`src/rtl/cacheline_burst_adaptor_pkg.sv`:
```
// Shared types and sizes for the cacheline-to-burst adaptor.
// Line and beat geometry, the adaptor state enum and the address alignment helper.
package cache_types;

    localparam int s_line   = 256;
    localparam int s_burst  = 64;
    localparam int s_beats  = s_line / s_burst;
    localparam int s_offset = 5;
    localparam int cnt_w    = $clog2(s_beats);

    typedef logic [s_burst-1:0] burst_t;
    typedef logic [s_line-1:0]  llc_cacheline;
    typedef logic [cnt_w-1:0]   beat_idx_t;

    typedef enum logic [1:0] {
        IDLE,
        READ,
        WRITE,
        DONE
    } adaptor_state_t;

    // Memory only sees line-aligned addresses; the offset bits are cleared.
    function automatic logic [31:0] line_align(input logic [31:0] addr);
        return {addr[31:s_offset], {s_offset{1'b0}}};
    endfunction

endpackage

```
`src/rtl/cacheline_burst_adaptor_beat_buffer.sv`:
```
// Beat storage for line fills plus a beat selector for writebacks.
// Fill beats are written by index; writeback beats are picked from the cache's line by index.
module burst_beat_buffer
    import cache_types::*;
(
    input  logic         clk,
    input  logic         rst,
    input  logic         wr_en,
    input  beat_idx_t    wr_idx,
    input  burst_t       wr_data,
    output llc_cacheline line_out,
    input  llc_cacheline rd_line,
    input  beat_idx_t    rd_idx,
    output burst_t       rd_beat
);

    logic [s_beats-1:0][s_burst-1:0] beats;
    logic [s_beats-1:0][s_burst-1:0] rd_view;

    // Beat k lives at line[k*s_burst +: s_burst], which is exactly packed element k.
    always_ff @(posedge clk or posedge rst) begin
        if (rst) begin
            beats <= '0;
        end else if (wr_en) begin
            beats[wr_idx] <= wr_data;
        end
    end

    assign line_out = beats;
    assign rd_view  = rd_line;
    assign rd_beat  = rd_view[rd_idx];

endmodule

```
`src/rtl/cacheline_burst_adaptor.sv`:
```
// Turns single 256-bit cache line requests into 4-beat 64-bit memory bursts.
// Optional ADAPTOR_PERF_CNT_EN adds rd_count/wr_count completed-burst counters.
module cacheline_burst_adaptor
    import cache_types::*;
(
    input  logic               clk,
    input  logic               rst,
    input  logic [31:0]        line_address,
    input  logic               line_read,
    input  logic               line_write,
    input  logic [s_line-1:0]  line_wdata,
    output logic [s_line-1:0]  line_rdata,
    output logic               line_resp,
    output logic [31:0]        burst_address,
    output logic               burst_read,
    output logic               burst_write,
    output logic [s_burst-1:0] burst_wdata,
    input  logic [s_burst-1:0] burst_rdata,
    input  logic               burst_resp
`ifdef ADAPTOR_PERF_CNT_EN
    ,
    output logic [31:0]        rd_count,
    output logic [31:0]        wr_count
`endif
);

    adaptor_state_t state, state_next;
    beat_idx_t      cnt, cnt_next;
    logic [31:0]    addr_q;
    logic           accept;
    logic           last_beat;
    burst_t         wr_beat;

    assign accept    = (state == IDLE) && (line_read || line_write);
    assign last_beat = (cnt == beat_idx_t'(s_beats - 1));

    always_ff @(posedge clk or posedge rst) begin
        if (rst) begin
            state  <= IDLE;
            cnt    <= '0;
            addr_q <= '0;
        end else begin
            state <= state_next;
            cnt   <= cnt_next;
            if (accept) begin
                addr_q <= line_align(line_address);
            end
        end
    end

    // Write wins over read; the counter only moves on a memory ack and wraps into DONE.
    always_comb begin
        state_next = state;
        cnt_next   = cnt;
        case (state)
            IDLE: begin
                if (line_write) begin
                    state_next = WRITE;
                end else if (line_read) begin
                    state_next = READ;
                end
            end
            READ, WRITE: begin
                if (burst_resp) begin
                    if (last_beat) begin
                        state_next = DONE;
                        cnt_next   = '0;
                    end else begin
                        cnt_next = cnt + beat_idx_t'(1);
                    end
                end
            end
            DONE: begin
                state_next = IDLE;
                cnt_next   = '0;
            end
            default: begin
                state_next = IDLE;
                cnt_next   = '0;
            end
        endcase
    end

    burst_beat_buffer u_beat_buffer (
        .clk      (clk),
        .rst      (rst),
        .wr_en    ((state == READ) && burst_resp),
        .wr_idx   (cnt),
        .wr_data  (burst_rdata),
        .line_out (line_rdata),
        .rd_line  (line_wdata),
        .rd_idx   (cnt),
        .rd_beat  (wr_beat)
    );

    assign burst_read    = (state == READ);
    assign burst_write   = (state == WRITE);
    assign line_resp     = (state == DONE);
    assign burst_address = addr_q;
    assign burst_wdata   = (state == WRITE) ? wr_beat : '0;

`ifdef ADAPTOR_PERF_CNT_EN
    logic op_is_write;

    // The DONE state is shared, so remember which kind of burst is finishing.
    always_ff @(posedge clk or posedge rst) begin
        if (rst) begin
            op_is_write <= 1'b0;
            rd_count    <= '0;
            wr_count    <= '0;
        end else begin
            if (accept) begin
                op_is_write <= line_write;
            end
            if (state == DONE) begin
                if (op_is_write) begin
                    wr_count <= wr_count + 32'd1;
                end else begin
                    rd_count <= rd_count + 32'd1;
                end
            end
        end
    end
`endif

endmodule
```
`config.mk`:
```
export PLATFORM = ihp-sg13g2
export DESIGN_NAME = cacheline_burst_adaptor
export DESIGN_NICKNAME = d
export VERILOG_FILES = /design/src/rtl/cacheline_burst_adaptor_pkg.sv /design/src/rtl/cacheline_burst_adaptor_beat_buffer.sv /design/src/rtl/cacheline_burst_adaptor.sv
export SDC_FILE = /design/constraint.sdc
export NUM_CORES = 1
export LEC_CHECK = 0
export BUFFER_PORTS_ARGS = -buffer_cell sg13g2_buf_4
export CAP_MARGIN = 30
export CORE_MARGIN = 22
export CORE_UTILIZATION = 48
export CTS_CLUSTER_DIAMETER = 50
export CTS_CLUSTER_SIZE = 4
export DETAILED_ROUTE_END_ITERATION = 16
export PLACE_DENSITY = 0.83
export SKIP_CTS_REPAIR_TIMING = 1
export SYNTH_ARGS = -nofsm -noshare
export SYNTH_HDL_FRONTEND = slang
export SYNTH_SLANG_ARGS = --single-unit
export TNS_END_PERCENT = 100
```
`constraint.sdc`:
```
create_clock -name clk -period 7.3 [get_ports clk]
set_clock_uncertainty 0.2 [all_clocks]
set_input_delay 0 -clock clk [delete_from_list [all_inputs] [get_ports clk]]
set_output_delay 0 -clock clk [all_outputs]
set_load 0.05 [all_outputs]
```
`ihp-sg13g2_excerpts/config.mk`:
```
# Some lines of ihp-sg13g2/config.mk
# A value set with ?= is a default, which the design's own settings replace.
export DONT_USE_CELLS += \
sg13g2_lgcp_1 \
sg13g2_sighold \
sg13g2_slgcp_1 \
sg13g2_dfrbp_2
export MIN_ROUTING_LAYER    ?= Metal2
export MAX_ROUTING_LAYER    ?= Metal5
```
`ihp-sg13g2_excerpts/tech.lef`:
```
# Some lines of ihp-sg13g2/lef/sg13g2_tech.lef
LAYER Metal1
  TYPE ROUTING ;
  DIRECTION HORIZONTAL ;
  PITCH 0.42 ;
  WIDTH 0.16 ;
END Metal1
LAYER Metal2
  TYPE ROUTING ;
  DIRECTION VERTICAL ;
  PITCH 0.48 ;
  WIDTH 0.20 ;
END Metal2
LAYER Metal3
  TYPE ROUTING ;
  DIRECTION HORIZONTAL ;
  PITCH 0.42 ;
  WIDTH 0.20 ;
END Metal3
LAYER Metal4
  TYPE ROUTING ;
  DIRECTION VERTICAL ;
  PITCH 0.48 ;
  WIDTH 0.20 ;
END Metal4
LAYER Metal5
  TYPE ROUTING ;
  DIRECTION HORIZONTAL ;
  PITCH 0.42 ;
  WIDTH 0.20 ;
END Metal5
# Some lines of ihp-sg13g2/lef/sg13g2_stdcell.lef
SITE CoreSite
  CLASS CORE ;
  SIZE 0.48 BY 3.78 ;
END CoreSite
```
`ihp-sg13g2_excerpts/setRC.tcl`:
```
# Some lines of ihp-sg13g2/setRC.tcl
# kohm/um and pF/um, for estimates until the routed wires are extracted.
set_layer_rc -layer Metal2 -resistance 2.53519E-03 -capacitance 1.69121E-04
set_layer_rc -layer Metal3 -resistance 1.54329E-03 -capacitance 1.82832E-04
set_layer_rc -layer Metal4 -resistance 6.31424E-04 -capacitance 1.66454E-04
set_layer_rc -layer Metal5 -resistance 6.84051E-04 -capacitance 8.57431E-05
set_wire_rc -signal -resistance 2.07259E-03 -capacitance 1.73072E-04
set_wire_rc -clock -resistance 2.48603E-03 -capacitance 1.44812E-04
```
`ihp-sg13g2_excerpts/cells.lib`:
```
/* Excerpt of the cell library that the flow read, with its values unchanged. It holds, for a
   selection of cell families, the type with the most total area after synthesis of the first run.
   It also covers part of the worst setup path after synthesis of the first run. Delay tables are
   given for some arcs of that path. Everything else is left out. */
/* ihp-sg13g2/lib/sg13g2_stdcell_typ_1p20V_25C.lib */
library (sg13g2_stdcell_typ_1p20V_25C) {
  delay_model : table_lookup;
  capacitive_load_unit (1,pf);
  leakage_power_unit : "1pW";
  time_unit : "1ns";
  voltage_unit : "1V";
  nom_temperature : 25;
  nom_voltage : 1.2;
  operating_conditions (sg13g2_stdcell_typ_1p20V_25C) {
    process : 1;
    temperature : 25;
    voltage : 1.2;
  }
  lu_table_template (TIMING_DELAY_7x7ds1) {
    variable_1 : input_net_transition;
    variable_2 : total_output_net_capacitance;
  }
  cell (sg13g2_buf_16) {
    area : 45.36;
    cell_leakage_power : 1385.39;
    pin (X) {
      direction : "output";
      function : "A";
      timing () {
        related_pin : "A";
        timing_sense : positive_unate;
        timing_type : combinational;
        cell_rise (TIMING_DELAY_7x7ds1) {
          index_1 ("0.0186, 0.0966, 0.174, 0.3294, 0.6408, 1.263, 2.5074");
          index_2 ("0.001, 0.3744, 0.624, 1.0368, 1.728, 2.88, 4.8");
          values ( \
            "0.0559696, 0.129942, 0.174003, 0.246122, 0.366899, 0.567565, 0.901839", \
            "0.09361, 0.168776, 0.212744, 0.284899, 0.405533, 0.606663, 0.940961", \
            "0.118026, 0.195208, 0.238981, 0.311206, 0.431669, 0.632459, 0.966917", \
            "0.153532, 0.234971, 0.278392, 0.350112, 0.470125, 0.670778, 1.00496", \
            "0.20233, 0.294003, 0.336776, 0.408536, 0.527923, 0.72739, 1.06152", \
            "0.267844, 0.375442, 0.419163, 0.490642, 0.60992, 0.808407, 1.14129", \
            "0.357741, 0.487835, 0.534002, 0.609052, 0.728364, 0.926306, 1.25873" \
          );
        }
      }
    }
    pin (A) {
      direction : "input";
      capacitance : 0.0170499;
    }
  }
  cell (sg13g2_dfrbpq_1) {
    area : 48.9888;
    cell_leakage_power : 510.516;
    pin (Q) {
      direction : "output";
      function : "IQ";
    }
    pin (CLK) {
      direction : "input";
      capacitance : 0.00276968;
    }
    pin (D) {
      direction : "input";
      capacitance : 0.00141962;
    }
    pin (RESET_B) {
      direction : "input";
      capacitance : 0.00508666;
    }
    ff (IQ,IQN) {
      clear : "RESET_B'";
      clocked_on : "CLK";
      next_state : "D";
    }
  }
  cell (sg13g2_mux2_1) {
    area : 18.144;
    cell_leakage_power : 246.339;
    pin (X) {
      direction : "output";
      function : "(!S*A0)+(S*A1)";
    }
    pin (A0) {
      direction : "input";
      capacitance : 0.00278055;
    }
    pin (A1) {
      direction : "input";
      capacitance : 0.00288461;
    }
    pin (S) {
      direction : "input";
      capacitance : 0.00505031;
    }
  }
  cell (sg13g2_nand2b_2) {
    area : 14.5152;
    pin (Y) {
      direction : "output";
      function : "!(!A_N*B)";
      timing () {
        related_pin : "A_N";
        timing_sense : positive_unate;
        timing_type : combinational;
        cell_fall (TIMING_DELAY_7x7ds1) {
          index_1 ("0.0186, 0.0966, 0.174, 0.3294, 0.6408, 1.263, 2.5074");
          index_2 ("0.001, 0.0468, 0.078, 0.1296, 0.216, 0.36, 0.6");
          values ( \
            "0.0842136, 0.188233, 0.254974, 0.364938, 0.548765, 0.855287, 1.36588", \
            "0.122387, 0.226631, 0.293458, 0.40356, 0.587554, 0.894106, 1.40512", \
            "0.148539, 0.254066, 0.320917, 0.431082, 0.615266, 0.92166, 1.43262", \
            "0.18721, 0.295218, 0.362141, 0.472347, 0.656424, 0.963047, 1.47398", \
            "0.240283, 0.354225, 0.421262, 0.53126, 0.715459, 1.02227, 1.53309", \
            "0.305728, 0.43165, 0.497936, 0.608675, 0.79228, 1.09934, 1.60973", \
            "0.386684, 0.53154, 0.601177, 0.71073, 0.894434, 1.20021, 1.71059" \
          );
        }
      }
    }
    pin (A_N) {
      direction : "input";
      capacitance : 0.00219968;
    }
    pin (B) {
      direction : "input";
      capacitance : 0.00561566;
    }
  }
}
```
**The excerpt's cells in the synthesized netlist of the first run**

Instances and area:

| cell | count | area (um2) |
|---|---|---|
| dfrbpq_1 | 287 | 14,059.8 |
| mux2_1 | 283 | 5,134.8 |
| buf_16 | 15 | 680.4 |
| nand2b_2 | 1 | 14.5 |
| other types (21) | 204 | 3,964.5 |
| total | 790 | 23,853.9 |

**Slew, load and delay along the worst setup path after synthesis of the first run**

Ideal clock, no wire load.

- Path kind: reg-to-reg
- Launch clock arrival: 0.0000 ns

Arc by arc:

| cell | arc | edge in and out | input slew (ns) | fanout | output load (pF) | arc delay (ns) |
|---|---|---|---|---|---|---|
| dfrbpq_1 | CLK -> Q | rise -> fall | 0.0000 | 1 | 0.0168 | 0.1839 |
| buf_16 | A -> X | fall -> fall | 0.0597 | 7 | 0.0193 | 0.0859 |
| nand2b_2 | A_N -> Y | fall -> fall | 0.0210 | 3 | 0.0223 | 0.1337 |
| inv_4 | A -> Y | fall -> rise | 0.0840 | 3 | 0.0551 | 0.0820 |
| and4_2 | D -> X | rise -> rise | 0.0720 | 1 | 0.0173 | 0.2230 |
| buf_16 | A -> X | rise -> rise | 0.0700 | 10 | 0.1244 | 0.1055 |
| buf_16 | A -> X | rise -> rise | 0.0463 | 10 | 0.0510 | 0.0793 |
| mux2_1 | S -> X | rise -> fall | 0.0278 | 1 | 0.0014 | 0.1438 |

- Arrival: 1.0371 ns
- Required time: 6.9766 ns
- Path slack: 5.9395 ns

==> results of run 1 <==
## cells in the mapped netlist (all sizes together)
library cell | instances | area [µm²]
nand2 | 3 | 21.8
and4 | 2 | 32.7
nand3 | 1 | 9.07
nor3 | 1 | 16.3
a21oi | 3 | 27.2
mux4 | 64 | 2440
o21ai | 1 | 9.07
mux2 | 283 | 5130
nand2b | 3 | 32.7
a221oi | 2 | 29.0
a21o | 1 | 12.7
nor2 | 6 | 47.2
inv | 6 | 38.1
and2 | 65 | 590
buf | 60 | 1340
or2 | 1 | 9.07
tielo | 1 | 7.26
dfrbpq | 287 | 14100
## flip-flops by register name (all words and copies together) (netlist names)
| register | cells |
|---|---|
| u_beat_buffer.line_out | 256 |
| burst_address | 27 |
| cnt | 2 |
| state | 2 |
## logic make-up after synthesis
family	synth area share, %
simple gates	3.18
compound gates	0.327
mux	31.7
other cells	0.0304
buf+inv	5.77
flops	58.9
## final timing paths
path / to / cells after the start / slack [ns]
hold / removal: burst_address[5]$_DFFE_PP0P_ / 3 / -0.0004
setup reg to reg: u_beat_buffer.line_out[17]$_DFFE_PP0P_ / 8 / 5.03
min in group asynchronous: u_beat_buffer.line_out[24]$_DFFE_PP0P_ / 3 / 0.19
hold reg to reg: u_beat_buffer.line_out[110]$_DFFE_PP0P_ / 1 / 0.11
setup / recovery: burst_wdata[44] / 8 / 4.39
max in group asynchronous: u_beat_buffer.line_out[54]$_DFFE_PP0P_ / 9 / 5.22
## metrics by stage
step / setup WS (ns) / power [W] / hold WS, ns / utilization [%]
after floorplan: 2.05 / 0.00610 / -0.0922 / -
after global placement: 4.86 / 0.00769 / -0.00579 / 68.8
after detailed placement: 4.81 / 0.00775 / -0.00328 / 68.8
after CTS: 4.41 / 0.0104 / -0.419 / 77.8
after global routing: 4.28 / 0.0109 / -0.0145 / 83.5
final: 4.39 / 0.0106 / -0.000441 / 83.5
## worst max-delay path: cells and delay by family, from the launching register on
kind	cells	cell delay [ns]
buf+inv	6	1.70
mux	1	0.32
flops	1	0.21
simple gates	1	0.09
## metal layers
layer	global-route usage (%)	up-vias
Metal2	36.1	5895
Metal5	0.0430	-
Metal3	23.8	437
Metal1	-	5283
Metal4	0.428	12
## layout make-up
class / instances / area (µm²)
sequential: 287 / 14100
timing repair buffer: 992 / 13800
clock buffer: 97 / 4380
tie: 5 / 36.3
clock inverter: 1 / 5.44
multi-input combinational: 436 / 8410
fill: 1272 / 8070
inverter: 6 / 38.1
## report_power, final
| group | total, W | switching, W | internal (W) |
|---|---|---|---|
| clock network | 0.00263 | 0.000717 | 0.00191 |
| registers | 0.00353 | 0.000364 | 0.00316 |
| logic | 0.00446 | 0.00260 | 0.00185 |
| total | 0.0106 | 0.00368 | 0.00693 |
==> results.sh, run 1 <==
export IMPL_critPathCaptureType="output port"
export IMPL_dr_wl_metal4_um=4050
export IMPL_dpl_hpwl_um=64400
export IMPL_holdWs_ns=-0.000441
export IMPL_critPathLaunchType="flop"
export IMPL_start_util_pct=48.9
export IMPL_nNetsFinal=2174
export IMPL_worstSkewPairLatency_ns=0.39
export IMPL_fin_cells=1824
export IMPL_die_height_um=267
export IMPL_path_common_cell="buf_1"
export IMPL_required_ns=7.10
export IMPL_worst_slew_pin_slew_ns=0.387
export IMPL_finalSetupTns_ns=0
export IMPL_critPathSlowestCell="buf_1"
export IMPL_cp_cell_sequence="buf_1, buf_1, buf_1, buf_1, buf_1, mux4_1, and2_1, buf_4"
export IMPL_grt_usage_pct=14.7
export IMPL_violations="hold timing, fanout limit"
export IMPL_drt_total_wl_um=93400
export IMPL_ys_ff_latch=287
export IMPL_synth_cells=790
export IMPL_p_per_area_nw_per_um2=260
export IMPL_tap_cells=0
export IMPL_die_x_um=267
export IMPL_ys_seq_area_share_pct=58.9
export IMPL_drt_metal2_wl_um=48100
export IMPL_wl_per_cell_um=51.2
export IMPL_antenna_found_initial=0
export IMPL_drive_gt1_share_pct=44.1
export IMPL_outcome="finished, violations left"
export IMPL_n_antenna_cell=0
export IMPL_die_area_um2=71200
export IMPL_maxCapViolCount=0
export IMPL_final_hold_violation_count=1
export IMPL_cts_root_buf="buf_8"
export IMPL_dp_cells=1556
export IMPL_num_vias=11600
export IMPL_clk_path_buf_depth=3
export IMPL_num_rows=58
export IMPL_critPathLaunch="cnt[1]$_DFFE_PP0P_"
export IMPL_numCtsBuffers=89
export IMPL_ir_drop_v=0.00259
export IMPL_place_port_buffers=701
export IMPL_syn_area_um2=23900
export IMPL_p_leak_nw=1080
export IMPL_via_per_inst=6.37
export IMPL_slew_limit_headroom_pct=84.6
export IMPL_drc=0
export IMPL_area_growth_pct=70.9
export IMPL_path_class="reg -> out"
export IMPL_ys_warnings_count=1
export IMPL_r2r_start="state[1]$_DFFE_PP0P_"
export IMPL_pin_count=712
export IMPL_cts_tree="built"
export IMPL_synth_area_per_cell_um2=30.2
export IMPL_finalInstanceArea_um2=40800
export IMPL_path_max_fanout=8
export IMPL_period_needed_ns=2.91
export IMPL_h_tree_depth=4
export IMPL_slew_violations=0
export IMPL_setup_viol=0
export IMPL_grt_pass1_wl_um=113000
export IMPL_fmax_ghz=0.344
export IMPL_dpl_cell_area_um2=33600
export IMPL_drtPass1Iterations=5
export IMPL_finalCritPeriodShare_pct=39.8
export IMPL_first_global_vias=11100
export IMPL_layout_common_cells="buf_4, dfrbpq_1, mux2_1"
export IMPL_route_metal3_wl_um=40900
export IMPL_synthDistinctLibCells=25
export IMPL_hp_start="line_address[5]"
export IMPL_ant_nets=0
export IMPL_dr_max_layer_used="Metal5"
export IMPL_grt_max_degree=17
export IMPL_core_area_um2=48800
export IMPL_overflow=0
export IMPL_clkSinkCount=287
export IMPL_holdCritPathClass="in -> reg"
export IMPL_cp_arrival_ns=2.71
export IMPL_drt_iter0_markers=858
export IMPL_place_congestion=0.750
export IMPL_grt_setup_unrepaired="false"
export IMPL_path_clk_slew_ns=0.02
export IMPL_fanout_violations=1
export IMPL_layout_commonest_cell="buf_4"
export IMPL_critPathMaxStageDelay_ns=0.38
(Power assumes the default switching activity.)
==> inputs of run 2 (changes only) <==
clock period = 3 ns   (was 7.3 ns; I/O delays follow)
==> results.sh, run 2 (same netlist as run 1, synthesis figures left out) <==
export IMPL_setup_viol=0
export IMPL_drtPass1Iterations=7
export IMPL_dpl_hpwl_um=66300
export IMPL_wl_per_cell_um=54.0
export IMPL_whs_path_depth=3
export IMPL_ir_drop_v=0.00501
export IMPL_p_leak_nw=1080
export IMPL_finalCritPeriodShare_pct=84.8
export IMPL_drt_iter0_markers=1026
export IMPL_path_max_fanout=7
export IMPL_num_rows=58
export IMPL_dp_cells=1560
export IMPL_path_class="reg -> out"
export IMPL_slew_limit_headroom_pct=78.1
export IMPL_power_w=0.0261
export IMPL_fmax_ghz=0.393
export IMPL_clkSinkCount=287
export IMPL_pre_cts_ws_ns=0.886
export IMPL_period_needed_ns=2.54
export IMPL_final_hold_violation_count=1
export IMPL_tap_cells=0
export IMPL_maxCapViolCount=0
export IMPL_grt_usage_pct=15.3
export IMPL_via_per_inst=6.58
export IMPL_slew_violations=0
export IMPL_holdWs_ns=-0.00205
export IMPL_path_common_cell="buf_1"
export IMPL_nNetsFinal=2192
export IMPL_cts_tree="built"
export IMPL_fanout_violations=1
export IMPL_violations="hold timing, fanout limit"
export IMPL_required_ns=2.80
export IMPL_critPathMaxStageDelay_ns=0.35
export IMPL_n_antenna_cell=0
export IMPL_num_vias=12100
export IMPL_die_area_um2=71200
export IMPL_outcome="finished, violations left"
export IMPL_cp_arrival_ns=2.34
export IMPL_numCtsBuffers=89
export IMPL_fin_ws_ns=0.457
export IMPL_finalSetupTns_ns=0
export IMPL_p_per_area_nw_per_um2=636
export IMPL_path_clk_slew_ns=0.02
export IMPL_area_growth_pct=72.0
export IMPL_cts_root_buf="buf_8"
export IMPL_pin_count=712
export IMPL_start_util_pct=48.9
export IMPL_die_x_um=267
export IMPL_grt_setup_unrepaired="false"
export IMPL_drive_gt1_share_pct=43.9
export IMPL_rr_worst_depth=5
export IMPL_critPathCaptureType="output port"
export IMPL_grt_max_degree=17
export IMPL_fillers=1241
export IMPL_grt_pass1_wl_um=116000
export IMPL_drc=0
export IMPL_overflow=0
export IMPL_holdCritPathClass="in -> reg"
export IMPL_ant_nets=0
export IMPL_h_tree_depth=4
export IMPL_worst_slew_pin_slew_ns=0.548
export IMPL_fin_cells=1842
export IMPL_largest_reg_flops=256
export IMPL_critPathSlowestCell="buf_1"
export IMPL_cp_cell_sequence="buf_1, buf_1, buf_1, buf_1, mux4_1, and2_1, buf_4"
export IMPL_layout_commonest_cell="buf_4"
export IMPL_worstSkewPairLatency_ns=0.39
export IMPL_place_congestion=0.768
export IMPL_core_area_um2=48800
export IMPL_place_port_buffers=701
export IMPL_critPathLaunchType="flop"
export IMPL_clk_path_buf_depth=3
export IMPL_die_height_um=267
export IMPL_layout_common_cells="buf_4, dfrbpq_1, mux2_1"
export IMPL_antenna_found_initial=0
export IMPL_drt_total_wl_um=99400
export IMPL_first_global_vias=11400
[run 2: worst max-delay path, delay by kind of cell, from the launching register on]
kind / cells / cell delay [ns]
buffers and inverters: 5 / 1.28
flip-flops: 1 / 0.24
multiplexers: 1 / 0.32
AND/OR/NAND/NOR: 1 / 0.10
[run 2: path summary, 6_finish.rpt]
check	from	to	slack [ns]
min in group asynchronous	rst	u_beat_buffer.line_out[60]$_DFFE_PP0P_	0.07
max reg2reg	state[1]$_DFFE_PP0P_	u_beat_buffer.line_out[100]$_DFFE_PP0P_	1.05
max	cnt[1]$_DFFE_PP0P_	burst_wdata[47]	0.46
max in group asynchronous	rst	burst_address[26]$_DFFE_PP0P_	1.38
min reg2reg	u_beat_buffer.line_out[181]$_DFFE_PP0P_	u_beat_buffer.line_out[181]$_DFFE_PP0P_	0.12
min	burst_rdata[58]	u_beat_buffer.line_out[122]$_DFFE_PP0P_	-0.002
[run 2: metal layers]
layer   part of all wire (%)  wire length, µm  track usage (%)  vias to the layer above
Metal1                     -                -                -                     5291
Metal2                    50            50100             37.0                     6299
Metal3                    44            44200             25.0                      525
Metal4                   5.1             5050            0.639                        9
Metal5                  0.11              108                0                        -
[run 2: through the flow]
step	hold slack, ns	instance area [µm²]	util, %
floorplan	-0.0922	23900	-
global placement	-0.00443	33600	68.9
detailed placement	-0.00482	33600	68.9
CTS	-0.430	38000	77.9
global route	-0.0276	41000	84.0
finish	-0.00205	41000	84.0
[run 2: power by group]
group | internal [W] | switching (W)
Combinational | 0.00455 | 0.00644
Clock | 0.00465 | 0.00182
Sequential | 0.00770 | 0.000935
[run 2: final cells by class]
type / instances / area [µm²] / share of cell area, %
clock buffers: 97 / 4380 / 10.7
repair buffers: 1010 / 14100 / 34.4
multi-input cells: 436 / 8410 / 20.5
inverters: 6 / 39.9 / 0.0973
tie cells: 5 / 36.3 / 0.0885
clock inverters: 1 / 5.44 / 0.0133
flip-flops and latches: 287 / 14100 / 34.3
